==> src/rtl/inst_fetch_buffer_pkg.sv <==
// inst_fetch_buffer_pkg: shared entry layout and sizing for the instruction fetch buffer
package inst_fetch_buffer_pkg;
    localparam int FB_DEPTH = 8;
    typedef struct packed {
        logic [13:0] exception_cause;
        logic [1:0]  is_exception;
        logic [31:0] pre_addr;
        logic        pretaken;
        logic [31:0] inst;
        logic [31:0] pc;
    } fb_entry_t;
endpackage

==> src/rtl/inst_fetch_buffer_fb_ram.sv <==
// fb_ram: flop-array entry store with two write ports and two asynchronous read ports
module fb_ram
    import inst_fetch_buffer_pkg::*;
#(
    parameter int DEPTH = FB_DEPTH,
    parameter int PTR_W = $clog2(DEPTH)
) (
    input  logic                  clk,
    input  logic [1:0]            we,
    input  logic [1:0][PTR_W-1:0] waddr,
    input  fb_entry_t [1:0]       wdata,
    input  logic [1:0][PTR_W-1:0] raddr,
    output fb_entry_t [1:0]       rdata
);
    fb_entry_t mem [DEPTH];
    always_ff @(posedge clk) begin
        for (int i = 0; i < 2; i++)
            if (we[i]) mem[waddr[i]] <= wdata[i];
    end
    assign rdata = {mem[raddr[1]], mem[raddr[0]]};
endmodule

==> src/rtl/inst_fetch_buffer.sv <==
// inst_fetch_buffer: dual-lane circular FIFO between fetch and decode
module inst_fetch_buffer
    import inst_fetch_buffer_pkg::*;
#(
    parameter int DEPTH = FB_DEPTH,
    parameter int PTR_W = $clog2(DEPTH)
) (
    input  logic             clk,
    input  logic             rst,
    input  logic             flush,
    input  logic [1:0]       if_valid,
    input  logic [1:0][31:0] if_pc,
    input  logic [1:0][31:0] if_inst,
    input  logic [1:0]       if_pretaken,
    input  logic [1:0][31:0] if_pre_addr,
    input  logic [1:0][1:0]  if_is_exception,
    input  logic [1:0][13:0] if_exception_cause,
    output logic             if_ready,
    input  logic             get_data_req,
    output logic [1:0]       valid,
    output logic [1:0][31:0] pc,
    output logic [1:0][31:0] inst,
    output logic [1:0]       pretaken,
    output logic [1:0][31:0] pre_addr,
    output logic [1:0][1:0]  is_exception,
    output logic [1:0][13:0] exception_cause
);
    fb_entry_t [1:0]       lane, wdata, rdata, out_q;
    logic [PTR_W-1:0]      head, tail;
    logic [PTR_W:0]        count, n_enq, n_deq;
    logic [1:0]            we;
    logic [1:0][PTR_W-1:0] waddr, raddr;
    logic                  keep1, enq_ok, deq_ok;

    always_comb begin
        for (int i = 0; i < 2; i++) begin
            lane[i] = '{exception_cause: if_exception_cause[i], is_exception: if_is_exception[i],
                        pre_addr: if_pre_addr[i], pretaken: if_pretaken[i], inst: if_inst[i], pc: if_pc[i]};
            pc[i] = out_q[i].pc;
            inst[i] = out_q[i].inst;
            pretaken[i] = out_q[i].pretaken;
            pre_addr[i] = out_q[i].pre_addr;
            is_exception[i] = out_q[i].is_exception;
            exception_cause[i] = out_q[i].exception_cause;
        end
    end

    // lane1 is on the wrong path when lane0 redirects or faults
    assign keep1 = if_valid[1] && !(if_valid[0] && (if_pretaken[0] || |if_is_exception[0]));
    assign if_ready = count <= (PTR_W+1)'(DEPTH - 2);
    assign enq_ok = if_ready && !flush;
    assign deq_ok = get_data_req && !flush;
    assign we = {enq_ok && if_valid[0] && keep1, enq_ok && (if_valid[0] || keep1)};
    assign wdata = {lane[1], if_valid[0] ? lane[0] : lane[1]};
    assign waddr = {tail + PTR_W'(1), tail};
    assign raddr = {head + PTR_W'(1), head};
    assign n_enq = (PTR_W+1)'(we[0]) + (PTR_W+1)'(we[1]);
    assign n_deq = !deq_ok ? '0 : count >= (PTR_W+1)'(2) ? (PTR_W+1)'(2) : count;

    fb_ram #(.DEPTH(DEPTH), .PTR_W(PTR_W)) u_ram (
        .clk(clk), .we(we), .waddr(waddr), .wdata(wdata), .raddr(raddr), .rdata(rdata)
    );

    always_ff @(posedge clk or negedge rst) begin
        if (!rst) begin
            head <= '0;
            tail <= '0;
            count <= '0;
        end else if (flush) begin
            head <= '0;
            tail <= '0;
            count <= '0;
        end else begin
            head <= head + n_deq[PTR_W-1:0];
            tail <= tail + n_enq[PTR_W-1:0];
            count <= count + n_enq - n_deq;
        end
    end

    always_ff @(posedge clk or negedge rst) begin
        if (!rst) begin
            valid <= '0;
            out_q <= '0;
        end else if (n_deq == '0) begin
            valid <= '0;
        end else begin
            valid <= {n_deq == (PTR_W+1)'(2), 1'b1};
            out_q <= rdata;
        end
    end

    assert property (@(posedge clk) disable iff (!rst) count <= (PTR_W+1)'(DEPTH));
    assert property (@(posedge clk) disable iff (!rst) valid[1] |-> valid[0]);
endmodule

==> config.mk <==
export PLATFORM = asap7
export DESIGN_NAME = inst_fetch_buffer
export DESIGN_NICKNAME = d
export VERILOG_FILES = /design/src/rtl/inst_fetch_buffer_pkg.sv /design/src/rtl/inst_fetch_buffer_fb_ram.sv /design/src/rtl/inst_fetch_buffer.sv
export SDC_FILE = /design/constraint.sdc
export NUM_CORES = 2
export LEC_CHECK = 0
export BUFFER_PORTS_ARGS = -buffer_cell BUFx2_ASAP7_75t_R
export CAP_MARGIN = 20
export CORE_ASPECT_RATIO = 1.4
export CORE_UTILIZATION = 50
export CORNER = BC
export CTS_CLUSTER_DIAMETER = 50
export DETAILED_ROUTE_END_ITERATION = 6
export GPL_TIMING_DRIVEN = 0
export MAX_ROUTING_LAYER = M5
export PLACE_DENSITY = 0.7
export SYNTH_ARGS = -nofsm -noshare
export SYNTH_HDL_FRONTEND = slang
export SYNTH_SLANG_ARGS = --single-unit
==> constraint.sdc <==
# times in ps, capacitances in fF
create_clock -name clk -period 885 [get_ports clk]
set_input_delay 88.5 -clock clk [delete_from_list [all_inputs] [get_ports clk]]
set_output_delay 88.5 -clock clk [all_outputs]
set_load 5 [all_outputs]
==> results.md <==
* Antenna Cells at 0
* Residual DRC at 0
* Hold_ws at 10.9 ps
* Mapped Cells at 8218
* Setup Buffers After CTS at 0
* Final wirelength at 37.8 mm
* Vias at 89400
* Worst R2R Path Depth at 11
* Vias in the first global route at 77000
* Post-DRT Antenna Nets at 0
* WS Path Type: flop to flop
* Req. time, crit path at 958 ps
* Yosys top cell area share at 26.7%
* CTS Hold Buffers Added at 0
* Period Utilization, post-route at 47.7%
* DR iter-0 viols at between 2000 and 2500
* Setup repair after global routing missed its margin: false
* Hold WC Path Type: input port to asynchronous set/reset pin
* M2 usage in global routing at roughly two fifths
* Reg2Reg Capture Point: u_ram.mem[7][105]
* Root buffer cell: BUFx16f
* Core Area at about 2000 um^2
* Synth area leader: DFFHQNx1
* Largest net degree at the start of global routing at 68
* Worst-Skew Late Latency at slightly above 80 ps
* Leak at 0.741 uW
* Slew HR at about 27%
* Worst vdd ir at approximately 4500 uV
* First-pass GRT wire length at 51.6 mm
* Cts repair resizes at 0
* Placed instance area at 1050 um^2
* Die area at 2160 um^2
* Port bufs at 460
* Critical R2R Launch: count[2]
* GR Util All Layers at a little over a quarter
* Clock transition at path regs at 16 ps
* #FFs+latches synth at between 1000 and 1500
* Num CTS Buffers at 57
* Setup tns final at 0 ps
* Critical Path AT at a little under 500 ps
* Final setup vio count at 0
* Pwr/cell area at 7040 nW/um^2
* GRT Max-Usage Layer: M3
* DRT Pass-1 Iters at 7
* Row count at a little under 200
* Nets@finish at 9212
* Mapped Area at 986 um^2
* Syn-to-layout area delta at 9.08%
* Grt M4 use at 6.84%
* Chip height at 54.5 um
* Crit Path Max Fanout at 10
* GRT M3 Usage at a little over two fifths
* Max Fclk at 2370 MHz
* Avg WL per Cell at 3.98 um
* Pre-CTS worst setup slack at 432 ps
* Avg Inst Size Synth at 0.120 um^2
* Grt total ovfl at 0
* Netlist cell types at 39
* Max_cap viols at 0
* M2 wire length at 11.1 mm
* CTS tree: done
* Ranking of synthesized cells by area: DFFHQNx1 27%, AO21x1 10%, DFFASRHQNx1 9.1%
* Worst reg2reg setup slack at around 460 ps
* M3 Routed Length at between 15 and 20 mm
* Synth warnings at 1
* Final hold violations at 0
* CTS HTree Levels at 2
* Final Slew Violations at 0
* Starting Density at 50.2%
* Slack of the critical path at 463 ps
* Post-DP HPWL at 28.1 mm
* Startpoint Class: flop
* Clk buf depth at 3
* IO Count at approximately 460
* Wire length on M4 at 5.84 mm
* Fin area at roughly 1100 um^2
* Period minus WS final at 422 ps
* Chip Width at between 30 and 40 um
* Clk sinks at 1142
* Status: finished, final reports clean
* Total design power at 7570 uW
* Via/cell ratio at 9.41
* Worst slew pin tran at 233 ps
* Clock Skew at 10.6 ps
* Gpl congestion at roughly 0.77
* Worst setup EP type: flop
* Post-synthesis sequential area ratio at 35.9%
* Share of cells above drive strength 1 at 38.4%
==> through the flow <==
step | utilization [%] | std cells
finish | 54.8 | 9509
global placement | 53.2 | 9401
detailed placement | 53.2 | 9404
floorplan | - | 8455
global route | 54.8 | 9509
CTS | 54.8 | 9509
==> where the power goes <==
group,internal [uW],total (uW),switching (uW)
clock,986,1730,740
combinational,1270,2760,1490
sequential,2730,3080,349
==> cell families after synthesis <==
kind of cell | Yosys count | synth area share, %
compound gates | 3369 | 36.4
xor+xnor | 7 | 0.114
fa+ha+maj | 3 | 0.0621
buf+inv | 1970 | 11.5
flops | 1142 | 35.9
other cells | 1 | 0.00444
simple gates | 1726 | 16.1
==> critical path, stage by stage, from the launching register on <==
cell and delay (ps):
DFFASRHQNx1 59, OR3x2 38, AND4x1 16, BUFx3 22
BUFx2 38, AND3x1 29, FAx1 34, NOR2x1 37
BUFx2 42, BUFx2 33, OA211x2 32, AO21x2 18
==> flip-flops by register name (all words and copies together), names as in the netlist, 3 cells and up <==
name	cells
tail	3
count	4
is_exception	4
inst	64
u_ram.mem	904
pc	64
head	3
exception_cause	28
pre_addr	64
==> Yosys cell counts, drive strengths merged <==
cell,instances
AO21,1225
INV,1133
DFFHQN,904
BUF,837
OA211,684
OR2,552
AO32,551
AND2,418
OA21,297
NAND2,242
DFFASRHQN,238
OR5,222
AO22,219
AOI21,219
AND3,146
OAI21,128
OR3,117
AO221,30
AOI22,15
NOR2,12
AND4,11
XNOR2,6
OR4,4
FA,3
AND5,1
NAND3,1
OA31,1
TIEHI,1
XOR2,1
==> area by class of cell <==
class	instances	area (um^2)
tie	238	10.4
clock inverter	19	1.50
buffer	837	63.8
inverter	1133	49.6
tap	486	14.2
sequential	1142	354
multi-input combinational	5105	519
clock buffer	86	29.0
timing repair buffer	463	34.5
fill	10900	887
==> layout by cell type (no fill, tap or decap), drive strengths merged <==
master     count
OR2          552
OR4            4
AOI22         15
AO221         30
AND4          11
AOI21        219
OA211        684
NAND3          1
INV         1152
NOR2          12
OAI21        128
OR5          222
OA21         297
FA             3
OA31           1
AO32         551
AO22         219
AND3         146
AND2         418
XNOR2          6
OR3          117
AO21        1225
DFFASRHQN    238
TIEHI        238
XOR2           1
DFFHQN       904
BUF         1386
AND5           1
NAND2        242
==> routing by layer <==
layer	share of wire, %	up-vias
M1	-	30400
M2	29	48400
M3	50	9370
M4	15	1277
M5	5.5	0
M6	0	0
M7	0	-
==> worst max-delay path by stage <==
| stage | start | endpoint | slack [ps] | depth (start not counted) |
|---|---|---|---|---|
| floorplan | if_valid[0] | u_ram.mem[3][105] | 518 | 14 |
| detailed placement | if_valid[0] | u_ram.mem[3][76] | 432 | 15 |
| finish | count[2] | u_ram.mem[7][105] | 463 | 11 |
| CTS | count[2] | u_ram.mem[3][100] | 479 | 12 |
| global route | count[2] | u_ram.mem[3][77] | 470 | 12 |
| global placement | rst | inst[3] | 410 | 1 |
(Power assumes the default switching activity.)
